File: src/rtl/mdu_issue_arbiter_pkg.sv
// Payload types shared by the MDU issue arbiter, its interface and its users.
package mdu_issue_arbiter_pkg;

  typedef struct packed {
    logic [2:0]       op;
    logic [1:0][31:0] data;
    logic [4:0]       reg_id;
  } mdu_i_t;

  typedef struct packed {
    logic [31:0] result;
    logic [4:0]  reg_id;
  } mdu_o_t;

endpackage

File: src/rtl/mdu_issue_arbiter_if.sv
// Request, issue, result and return channels around the MDU issue arbiter.
interface mdu_issue_arbiter_if;
  import mdu_issue_arbiter_pkg::*;

  logic   flush;
  mdu_i_t req0_i;
  mdu_i_t req1_i;
  logic   req0_valid_i;
  logic   req1_valid_i;
  logic   req0_ready_o;
  logic   req1_ready_o;
  mdu_i_t mdu_req_o;
  logic   mdu_valid_o;
  logic   mdu_ready_i;
  mdu_o_t mdu_res_i;
  logic   mdu_valid_i;
  logic   mdu_ready_o;
  mdu_o_t res0_o;
  mdu_o_t res1_o;
  logic   res0_valid_o;
  logic   res1_valid_o;
  logic   res0_ready_i;
  logic   res1_ready_i;
  logic   err_o;

  modport slave (
    input  flush, req0_i, req1_i, req0_valid_i, req1_valid_i,
    output req0_ready_o, req1_ready_o, mdu_req_o, mdu_valid_o,
    input  mdu_ready_i, mdu_res_i, mdu_valid_i,
    output mdu_ready_o, res0_o, res1_o, res0_valid_o, res1_valid_o,
    input  res0_ready_i, res1_ready_i,
    output err_o
  );

  modport master (
    output flush, req0_i, req1_i, req0_valid_i, req1_valid_i,
    input  req0_ready_o, req1_ready_o, mdu_req_o, mdu_valid_o,
    output mdu_ready_i, mdu_res_i, mdu_valid_i,
    input  mdu_ready_o, res0_o, res1_o, res0_valid_o, res1_valid_o,
    output res0_ready_i, res1_ready_i,
    input  err_o
  );

endinterface

File: src/rtl/mdu_issue_arbiter.sv
// Two-requester round-robin issue arbiter for a shared multiplier; a tag FIFO
// remembers the source of each in-flight op so results return in issue order.
module mdu_issue_arbiter #(
  parameter int unsigned TAG_DEPTH = 4
) (
  input logic               clk,
  input logic               rst,
  mdu_issue_arbiter_if.slave bus
);

  localparam int unsigned AW = $clog2(TAG_DEPTH);
  localparam int unsigned CW = AW + 1;

  logic          rr;
  logic          err;
  logic [CW-1:0] count;
  logic [AW-1:0] wr_ptr;
  logic [AW-1:0] rd_ptr;
  logic          tags [TAG_DEPTH];

  logic grant_valid;
  logic grant_idx;
  logic full;
  logic empty;
  logic head;
  logic issue;
  logic pop;
  logic spurious;

  always_comb begin
    grant_valid = bus.req0_valid_i | bus.req1_valid_i;
    // With a single valid requester the index is simply whether it is req1.
    grant_idx   = (bus.req0_valid_i & bus.req1_valid_i) ? rr : bus.req1_valid_i;
    full        = (count == CW'(TAG_DEPTH));
    empty       = (count == '0);
    head        = tags[rd_ptr];

    bus.mdu_req_o    = grant_idx ? bus.req1_i : bus.req0_i;
    bus.mdu_valid_o  = !rst && grant_valid && !full && !bus.flush;
    issue            = bus.mdu_valid_o && bus.mdu_ready_i;
    bus.req0_ready_o = issue && !grant_idx;
    bus.req1_ready_o = issue && grant_idx;

    bus.res0_o       = bus.mdu_res_i;
    bus.res1_o       = bus.mdu_res_i;
    bus.res0_valid_o = 1'b0;
    bus.res1_valid_o = 1'b0;
    bus.mdu_ready_o  = 1'b1;
    bus.err_o        = err;
    pop              = 1'b0;
    spurious         = 1'b0;

    // Flush and empty both sink results; only the empty case is a protocol error.
    if (!rst && !bus.flush) begin
      if (empty) begin
        spurious = bus.mdu_valid_i;
      end else begin
        bus.mdu_ready_o  = head ? bus.res1_ready_i : bus.res0_ready_i;
        bus.res0_valid_o = bus.mdu_valid_i && !head;
        bus.res1_valid_o = bus.mdu_valid_i && head;
        pop              = bus.mdu_valid_i && bus.mdu_ready_o;
      end
    end
  end

  always_ff @(posedge clk or posedge rst) begin
    if (rst) begin
      rr     <= 1'b0;
      err    <= 1'b0;
      count  <= '0;
      wr_ptr <= '0;
      rd_ptr <= '0;
      for (int unsigned i = 0; i < TAG_DEPTH; i++) begin
        tags[i] <= 1'b0;
      end
    end else begin
      if (spurious) begin
        err <= 1'b1;
      end
      if (bus.flush) begin
        rr     <= 1'b0;
        count  <= '0;
        wr_ptr <= '0;
        rd_ptr <= '0;
      end else begin
        if (issue) begin
          tags[wr_ptr] <= grant_idx;
          wr_ptr       <= wr_ptr + AW'(1);
          rr           <= ~grant_idx;
        end
        if (pop) begin
          rd_ptr <= rd_ptr + AW'(1);
        end
        if (issue && !pop) begin
          count <= count + CW'(1);
        end else if (pop && !issue) begin
          count <= count - CW'(1);
        end
      end
    end
  end

endmodule

File: src/flat_wrapper.sv
// flat-port wrapper written by rule: the top's interface ports become plain ports
module mdu_issue_arbiter_flat 
#(
  parameter int unsigned TAG_DEPTH = 4
)
  (clk, rst, bus_flush, bus_req0_i, bus_req1_i, bus_req0_valid_i, bus_req1_valid_i, bus_req0_ready_o, bus_req1_ready_o, bus_mdu_req_o, bus_mdu_valid_o, bus_mdu_ready_i, bus_mdu_res_i, bus_mdu_valid_i, bus_mdu_ready_o, bus_res0_o, bus_res1_o, bus_res0_valid_o, bus_res1_valid_o, bus_res0_ready_i, bus_res1_ready_i, bus_err_o);
  mdu_issue_arbiter_if bus_i ();
  input logic clk;
  input logic rst;
  input wire logic [$bits(bus_i.flush)-1:0] bus_flush;
  input wire logic [$bits(bus_i.req0_i)-1:0] bus_req0_i;
  input wire logic [$bits(bus_i.req1_i)-1:0] bus_req1_i;
  input wire logic [$bits(bus_i.req0_valid_i)-1:0] bus_req0_valid_i;
  input wire logic [$bits(bus_i.req1_valid_i)-1:0] bus_req1_valid_i;
  output wire logic [$bits(bus_i.req0_ready_o)-1:0] bus_req0_ready_o;
  output wire logic [$bits(bus_i.req1_ready_o)-1:0] bus_req1_ready_o;
  output wire logic [$bits(bus_i.mdu_req_o)-1:0] bus_mdu_req_o;
  output wire logic [$bits(bus_i.mdu_valid_o)-1:0] bus_mdu_valid_o;
  input wire logic [$bits(bus_i.mdu_ready_i)-1:0] bus_mdu_ready_i;
  input wire logic [$bits(bus_i.mdu_res_i)-1:0] bus_mdu_res_i;
  input wire logic [$bits(bus_i.mdu_valid_i)-1:0] bus_mdu_valid_i;
  output wire logic [$bits(bus_i.mdu_ready_o)-1:0] bus_mdu_ready_o;
  output wire logic [$bits(bus_i.res0_o)-1:0] bus_res0_o;
  output wire logic [$bits(bus_i.res1_o)-1:0] bus_res1_o;
  output wire logic [$bits(bus_i.res0_valid_o)-1:0] bus_res0_valid_o;
  output wire logic [$bits(bus_i.res1_valid_o)-1:0] bus_res1_valid_o;
  input wire logic [$bits(bus_i.res0_ready_i)-1:0] bus_res0_ready_i;
  input wire logic [$bits(bus_i.res1_ready_i)-1:0] bus_res1_ready_i;
  output wire logic [$bits(bus_i.err_o)-1:0] bus_err_o;
  assign bus_i.flush = bus_flush;
  assign bus_i.req0_i = bus_req0_i;
  assign bus_i.req1_i = bus_req1_i;
  assign bus_i.req0_valid_i = bus_req0_valid_i;
  assign bus_i.req1_valid_i = bus_req1_valid_i;
  assign bus_req0_ready_o = bus_i.req0_ready_o;
  assign bus_req1_ready_o = bus_i.req1_ready_o;
  assign bus_mdu_req_o = bus_i.mdu_req_o;
  assign bus_mdu_valid_o = bus_i.mdu_valid_o;
  assign bus_i.mdu_ready_i = bus_mdu_ready_i;
  assign bus_i.mdu_res_i = bus_mdu_res_i;
  assign bus_i.mdu_valid_i = bus_mdu_valid_i;
  assign bus_mdu_ready_o = bus_i.mdu_ready_o;
  assign bus_res0_o = bus_i.res0_o;
  assign bus_res1_o = bus_i.res1_o;
  assign bus_res0_valid_o = bus_i.res0_valid_o;
  assign bus_res1_valid_o = bus_i.res1_valid_o;
  assign bus_i.res0_ready_i = bus_res0_ready_i;
  assign bus_i.res1_ready_i = bus_res1_ready_i;
  assign bus_err_o = bus_i.err_o;
  mdu_issue_arbiter #(.TAG_DEPTH(TAG_DEPTH)) u_core (.clk(clk), .rst(rst), .bus(bus_i));
endmodule
File: config.mk
export PLATFORM = ihp-sg13g2
export DESIGN_NAME = mdu_issue_arbiter_flat
export DESIGN_NICKNAME = d
export VERILOG_FILES = /design/src/rtl/mdu_issue_arbiter_pkg.sv /design/src/rtl/mdu_issue_arbiter_if.sv /design/src/rtl/mdu_issue_arbiter.sv /design/src/flat_wrapper.sv
export SDC_FILE = /design/constraint.sdc
export NUM_CORES = 1
export LEC_CHECK = 0
export ABC_AREA = 1
export BUFFER_PORTS_ARGS = -buffer_cell sg13g2_buf_2
export CAP_MARGIN = 5
export CORE_MARGIN = 30
export CORE_UTILIZATION = 28
export CTS_CLUSTER_DIAMETER = 120
export CTS_CLUSTER_SIZE = 8
export DETAILED_ROUTE_END_ITERATION = 10
export PLACE_DENSITY_LB_ADDON = 0.25
export SYNTH_ARGS = -nofsm -noshare
export SYNTH_HDL_FRONTEND = slang
export SYNTH_SLANG_ARGS = --single-unit
File: constraint.sdc
create_clock -name clk -period 0.9 [get_ports clk]
set_input_delay 0.135 -clock clk [delete_from_list [all_inputs] [get_ports clk]]
set_output_delay 0.135 -clock clk [all_outputs]
set_load 0.01 [all_outputs]
---- Word level (Yosys, flattened, before mapping) ----
Cells that the tools add are included.
operators by class
  add/subtract/negate cells ............... 4
  magnitude comparators ................... 3
  equal/unequal tests ..................... 1
  multiplexer cells ....................... 28
  bitwise logic cells ..................... 6
  reduce and logical (&&, ||, !) cells .... 25
operators with widths
  operator               number
  $mux W72               1
  $mux W1                17
  $logic_and A1 B1 Y1    13
  $mux W3                3
  $mux W2                4
  $logic_not A1 Y1       7
  $ge A3 B3 Y1 const B   2
  $not A2 Y3             2
  $add A2 B1 Y2 const B  2
  $bwmux W4              1
  $reduce_bool A2 Y1     2
  $add A3 B1 Y3 const B  1
  $eq A3 B3 Y1 const B   1
  $logic_not A3 Y1       1
  $lt A3 B1 Y1 const B   1
  $reduce_bool A3 Y1     1
  $sub A3 B1 Y3 const B  1
  $bmux W1 S2            1
  $demux W1 S2           1
  $not A1 Y1             2
  $reduce_and A2 Y1      1
  $and A1 B1 Y1          1
  $or A1 B1 Y1           1
word-level totals
  register bits after elaboration ......... 13
  input port bits ......................... 190
  output and inout port bits .............. 153
  logic and storage cells ................. 76

---- Depth between registers and ports, before layout ----
Gate-level depths: netlist of run 1.
  word-level depth ........................ 12
  gate-level depth with buffers ........... 12
  depth with buffers taken out ............ 12

---- Least setup slack after synthesis of run 1 ----
OpenSTA, ideal clock, no wires.
  path type ............................... flip-flop to flip-flop
  start ................................... reg u_core.count[0]
  end ..................................... reg u_core.count[2]
  setup time .............................. 0.118 ns
  arrival time ............................ 0.917 ns
  data required time ...................... 0.782 ns
  path slack .............................. -0.134 ns
  cell stages (with the launch flop) ...... 11
  buffers on the path ..................... 0
  clock period less this slack ............ 1.034 ns
  cells stage by stage .................... dfrbpq_1 > nor2_2 > inv_2 > nor2_2 > nor3_2 > nand3_1 > a21oi_1 > nand2_1 > nand2_1 > nand2_1 > nor2b_1
between the ends
  word-level cells in the longest chain between the ends .. 8
  elaborated cells between the ends (all ways) .. 18
  classes of those cells .................. 2 x add/sub; 1 x eq/ne; 5 x mux; 10 x reduce/logical
ends and longest elaborated chain
  element                                                                RTL line                 source
  start, declared                                                        mdu_issue_arbiter.sv:16  logic [CW-1:0] count;
  start signal, assigned                                                 mdu_issue_arbiter.sv:95  count <= count + CW'(1);
  start signal, assigned                                                 mdu_issue_arbiter.sv:97  count <= count - CW'(1);
  parallel branches: the longest is 8 deep, another holds $sub A3 B1 Y3  --
Several ways; the timed one is not identified. The select of a mux whose other input is x is not followed.
A chain may end at the register's enable or synchronous reset.

---- Final worst setup path of run 1 ----
  start ................................... reg u_core.rr
  end ..................................... out bus_mdu_req_o[13]
between the ends
  word-level cells in the longest chain between the ends .. 2
ends and longest elaborated chain
  element                 RTL line                 source
  start, declared         mdu_issue_arbiter.sv:14  logic rr;
  start signal, assigned  mdu_issue_arbiter.sv:89  rr <= ~grant_idx;
  $mux W1                 mdu_issue_arbiter.sv:33  grant_idx = (bus.req0_valid_i & bus.req1_valid_i) ? rr : bus.req1_valid_i;
  $mux W72                mdu_issue_arbiter.sv:38  bus.mdu_req_o = grant_idx ? bus.req1_i : bus.req0_i;
  end, declared           flat_wrapper.sv:17       output wire logic [$bits(bus_i.mdu_req_o)-1:0] bus_mdu_req_o;
No other way between the ends.

==> results_dict.tcl, run 1 <==
set metrics [dict create \
    status "finished, violations left" \
    violations "negative setup slack" \
    final_antenna_net_count 0 \
    drcViolationCount 0 \
    reg2reg_from "u_core.rd_ptr[0]" \
    wl_metal2_um 9860 \
    synth_top_cell_by_area "mux2_1" \
    cts_tree "built" \
    dp_hpwl_um 15900 \
    drv_fanout 0 \
    area_delta_synth_final_pct 90.9 \
    synth-seq-cells 13 \
    rsz0062_at_grt "true" \
    synth_cells 255 \
    crit_start "u_core.rr" \
    tns_ns -25.22 \
    hp-class "input pin to flop" \
    grt_max_degree 9 \
    ys_warn_count 1 \
    p_per_area_nw_per_um2 391 \
    crit_required_ns 0.76 \
    wl_metal3_um 7820 \
    worst_slack_ns -0.341 \
    min-delay-start "bus_flush" \
    crit_arrival_ns 1.11 \
    worstSkewPairLatency_ns 0.17 \
    setup.worst_path.start_class "flop" \
    wl_um 17800 \
    coreArea_um2 11500 \
    dr_wl_metal4_um 84 \
    grt_pass1_wl_um 23200 \
    cts_root_buffer "buf_4" \
    io_pins 343 \
    ir_worst_vdd_uv 5840 \
    grt_overflow 0 \
    relSlewSlack_pct 92.1 \
    crit_slowest_cell "dfrbpq_1" \
    crit_buf_inv 4 \
    nWellTaps 0 \
    cpLargestDelayFamily "buffers and inverters" \
    die_x_um 169 \
    ys_types 26 \
    whs_ns 0.234 \
    htree_num_levels 1 \
    viasPerCell 5.03 \
    finalSetupViolations 89 \
    io_buffers 231 \
    cpPeakStageDelay_ns 0.19 \
    wl_per_cell_um 37.2 \
    die_area_um2 28500 \
    fin_cells 477 \
    dr_total_vias 2399 \
    hold_viol_final 0 \
    slew_viol_final 0 \
    nets 668 \
    cts_buffers 3 \
    endpoint_kind "primary output" \
    fin_crit_sh_pct 138 \
    start_util_pct 28.9 \
    drive_gt1_share_pct 63.7 \
    crit_type "flop to primary output" \
    cts_sinks 13 \
    drtPass1Iterations 4 \
    worstMarginPinSlew_ns 0.197 \
    antennaDiodeCount 0 \
    power.leakage_nw 385 \
    synth_area_um2 3310 \
    cp_common_cell "buf_8" \
    path_cells "o21ai_1, buf_8, buf_16, buf_1, mux2_1, buf_8" \
    drt_iter0_drc 88 \
    cts_buffer_depth 2 \
    maxCapViolations 0 \
    track_usage_pct 7.93 \
    gp_congestion 0.651 \
    yosysSeqAreaShare_pct 19.2 \
    die_h_um 169 \
    grt_pass1_vias 2542 \
    synth_nets 445 \
    clk_pin_slew_ns 0.05 \
    syn_area_per_cell_um2 13.0 \
    design_area_um2 6330 \
    synth.top_cell.area_share_pct 39.4 \
    path_max_fanout 7 \
    layout_common_cells "232 x buf_2, 72 x mux2_1, 37 x buf_1" \
    post-route-min-period_ns 1.24 \
    antenna_found_initial 0 \
    rows 28 \
    clock.fmax_mhz 806 \
    post_dp_cell_area_um2 5440 \
    final_common_cell "buf_2" \
    dp_cells 459 \
    synth_area_leaders "mux2_1 39%, dfrbpq_1 19%, buf_1 18%" \
    finalClockSkew_ns 0.00134 \
    ctsHoldBuffers 0 \
]
per-stage QoR:
stage / worst slack [ns] / total power, mW / util, %
after floorplan: -0.117 / 1.46 / -
after CTS: -0.344 / 2.42 / 53.2
final: -0.341 / 2.47 / 55.1
after detailed placement: -0.255 / 1.99 / 47.4
after global placement: -0.244 / 1.98 / 47.4
after global routing: -0.421 / 2.59 / 55.1
metal layers:
layer | track usage, % | up-vias | share of wire, %
Metal4 | 0.141 | 2 | 0.47
Metal5 | 0 | - | 0.028
Metal3 | 12.9 | 27 | 44
Metal1 | - | 1237 | -
Metal2 | 19.4 | 1133 | 56
cells by family after synthesis:
logic type	count (synthesis)	synth area share [%]
and+or+nand+nor	57	14.9
AOI/OAI and AO/OA	14	4.11
DFF	13	19.2
buffers and inverters	98	21.9
xor gates and xnor gates	1	0.438
muxes	72	39.4
cells in the mapped netlist (all sizes together):
| cell type | n |
|---|---|
| nand3 | 12 |
| a21o | 1 |
| nor2b | 4 |
| or3 | 1 |
| o21ai | 9 |
| and2 | 1 |
| dfrbpq | 13 |
| nand4 | 1 |
| buf | 83 |
| or2 | 1 |
| nor3 | 3 |
| mux2 | 72 |
| nor2 | 9 |
| a21oi | 4 |
| nand2 | 24 |
| nand2b | 1 |
| inv | 15 |
| xnor2 | 1 |
tightest hold or removal path, cell delays in order:
cell	delay (ns)
buf_2	0.09
buf_1	0.11
nor3_2	0.05
worst paths after layout:
check / to / slack (ns) / cells past startpoint
max in group asynchronous: u_core.count[2] / 0.14 / 5
min in group asynchronous: u_core.rd_ptr[1] / 0.36 / 3
worst min register to register: u_core.bus.err_o / 0.29 / 1
worst max-delay path: bus_mdu_req_o[13] / -0.34 / 6
worst max register to register: u_core.count[1] / -0.28 / 10
worst min-delay path: u_core.rr / 0.23 / 3
flip-flops by register name, indices dropped and copies added, names as in the netlist:
name	cells
u_core.rd_ptr	2
u_core.wr_ptr	2
u_core.count	3
u_core.tags	4
u_core.rr	1
u_core.bus.err_o	1
timing repair:
| action | 4_1_cts | 5_1_grt |
|---|---|---|
| endpoints found under the setup margin | 88 | 90 |
| setup buffers | 14 | 9 |
| pin swaps | 10 | 13 |
| gates resized for setup | 47 | 31 |
layout make-up:
class                           count  area [µm²]
Multi-Input combinational cell    144        2030
Clock inverter                      1        5.44
Inverter                           15         138
Timing Repair Buffer              301        3470
Fill cell                         667        5150
Clock buffer                        3        43.5
Sequential cell                    13         642
power by group:
group / switching, mW / total, mW / internal [mW]
clock network: 0.123 / 0.250 / 0.126
logic: 0.517 / 1.35 / 0.837
registers: 0.0211 / 0.868 / 0.847
Note: power is estimated with default switching activity, not from simulation.
==> run 2: changes to the inputs <==
--- a/config.mk
+++ b/config.mk
@@ -14,6 +14,7 @@
 export CTS_CLUSTER_SIZE = 8
 export DETAILED_ROUTE_END_ITERATION = 10
 export PLACE_DENSITY_LB_ADDON = 0.25
+export SETUP_SLACK_MARGIN = 0.4
 export SYNTH_ARGS = -nofsm -noshare
 export SYNTH_HDL_FRONTEND = slang
 export SYNTH_SLANG_ARGS = --single-unit
==> results_dict.tcl, run 2 (synthesis gave the netlist of run 1 again) <==
set metrics [dict create \
    worstMarginPinSlew_ns 0.162 \
    drt_iter0_drc 75 \
    hp-class "input pin to flop" \
    crit_buf_inv 4 \
    worstSkewPairLatency_ns 0.17 \
    grt_max_degree 9 \
    drtPass1Iterations 4 \
    die_h_um 169 \
    r2r_slack_ns -0.31 \
    worst_slack_ns -0.308 \
    path_cells "inv_4, nand2_2, nand3_1, buf_2, nand2_2, buf_2, nand2b_1, nand3_1, buf_4, nand2_2, nand3_1, nand3_1, o21ai_1" \
    fillers 693 \
    cpLargestDelayFamily "simple AND/OR/NAND/NOR gates" \
    r2r_cells 13 \
    antenna_found_initial 0 \
    setup.worst_path.start_class "flop" \
    finalSetupViolations 90 \
    cpPeakStageDelay_ns 0.21 \
    relSlewSlack_pct 93.6 \
    cts_buffers 3 \
    grt_pass1_vias 2551 \
    io_pins 343 \
    start_util_pct 28.9 \
    violations "negative setup slack" \
    status "finished, violations left" \
    post-route-min-period_ns 1.21 \
    nWellTaps 0 \
    cts_root_buffer "buf_4" \
    multi_input_area_um2 1990 \
    power.leakage_nw 395 \
    wl_per_cell_um 35.5 \
    crit_required_ns 0.95 \
    tns_ns -21.86 \
    cts_tree "built" \
    die_x_um 169 \
    crit_arrival_ns 1.25 \
    slew_viol_final 0 \
    largestRegisters "u_core.tags (4), u_core.count (3)" \
    nets 671 \
    die_area_um2 28500 \
    clock.fmax_mhz 828 \
    layout_common_cells "241 x buf_2, 72 x mux2_1, 39 x buf_1" \
    reg2reg_from "u_core.rd_ptr[0]" \
    whs_path_depth 3 \
    final_common_cell "buf_2" \
    cts_sinks 13 \
    ir_worst_vdd_uv 3700 \
    post-place-ws_ns -0.279 \
    r2r-end "u_core.count[1]" \
    rsz0062_at_grt "true" \
    wl_um 17000 \
    rows 28 \
    hold_viol_final 0 \
    clk_pin_slew_ns 0.05 \
    drive_gt1_share_pct 61.7 \
    maxCapViolations 0 \
    cts_buffer_depth 2 \
    top_register "u_core.tags" \
    dp_hpwl_um 15700 \
    io_buffers 231 \
    final_util_pct 51.8 \
    p_total_mw 2.36 \
    largest_reg_flops 4 \
    viasPerCell 4.96 \
    cp_common_cell "nand3_1" \
    crit_type "flop to flop" \
    final_antenna_net_count 0 \
    p_per_area_nw_per_um2 397 \
    fin_crit_sh_pct 134 \
    htree_num_levels 1 \
    dr_total_vias 2382 \
    path_max_fanout 5 \
    finalClockSkew_ns 0.000813 \
    grt_overflow 0 \
    antennaDiodeCount 0 \
    crit_slowest_cell "dfrbpq_2" \
    track_usage_pct 7.40 \
    area.sequential_um2 642 \
    endpoint_kind "flop" \
    grt_pass1_wl_um 22100 \
    holdPathEnd "u_core.rr" \
    coreArea_um2 11500 \
    gp_congestion 0.673 \
    min-delay-start "bus_flush" \
    drcViolationCount 0 \
    area_delta_synth_final_pct 79.5 \
    drv_fanout 0 \
]
[run 2: cell types whose count changed in the layout (fill, tap and decap cells not counted), sizes merged]
cell  previous run  this run
buf            304       307
[run 2: where the power goes]
group	internal [mW]	switching (mW)	total, mW
clock	0.126	0.127	0.254
combinational	0.748	0.490	1.24
sequential	0.847	0.0202	0.867
total	1.72	0.638	2.36
[run 2: how the worst max path moves through the flow]
stage	startpoint	end	slack, ns	cells after the start
after floorplan	rst	u_core.count[2]	-0.12	10
after global placement	rst	u_core.tags[0]	-0.21	10
after detailed placement	rst	u_core.tags[0]	-0.28	10
after CTS	u_core.rr	bus_mdu_req_o[63]	-0.31	6
after global routing	u_core.rd_ptr[0]	u_core.count[2]	-0.41	13
final	u_core.rd_ptr[0]	u_core.count[1]	-0.31	13
[run 2: timing repair]
| action | CTS | global route |
|---|---|---|
| resized for setup | 39 | 4 |
| pin swaps | 15 | 5 |
| setup buffers | 14 | 4 |
| endpoints found under the hold margin | 0 | 0 |
| cloned | 0 | 0 |
| setup endpoints to repair | 104 | 92 |
| hold buffers | 0 | 0 |
[run 2: worst register-to-register path: stages, from the launching register on]
cell and delay [ns]:
dfrbpq_2 0.21, inv_4 0.03, nand2_2 0.03, nand3_1 0.09
buf_2 0.11, nand2_2 0.04, buf_2 0.07, nand2b_1 0.05
nand3_1 0.05, buf_4 0.10, nand2_2 0.06, nand3_1 0.09
nand3_1 0.10, o21ai_1 0.05
[run 2: cell type report]
| type | instances | share of cell area (%) |
|---|---|---|
| timing repair buffer | 304 | 52.6 |
| multi-input combinational | 144 | 33.5 |
| sequential | 13 | 10.8 |
| inverter | 15 | 2.32 |
| clock buffer | 3 | 0.732 |
| clock inverter | 1 | 0.0915 |
[run 2: per-layer routing]
metal / vias up / wire length [µm] / global-route usage [%]
Metal2: 1103 / 8540 / 16.7
Metal4: 0 / 289 / 0.220
Metal5: - / 0 / 0
Metal1: 1245 / - / -
Metal3: 34 / 8220 / 13.0
[run 2: stage by stage]
stage | instances | hold slack [ns] | cell area [µm²]
finish | 480 | 0.217 | 5950
global route | 480 | 0.219 | 5950
floorplan | 255 | 0.194 | 3650
global placement | 458 | 0.270 | 5400
detailed placement | 458 | 0.270 | 5400
CTS | 476 | 0.214 | 5910
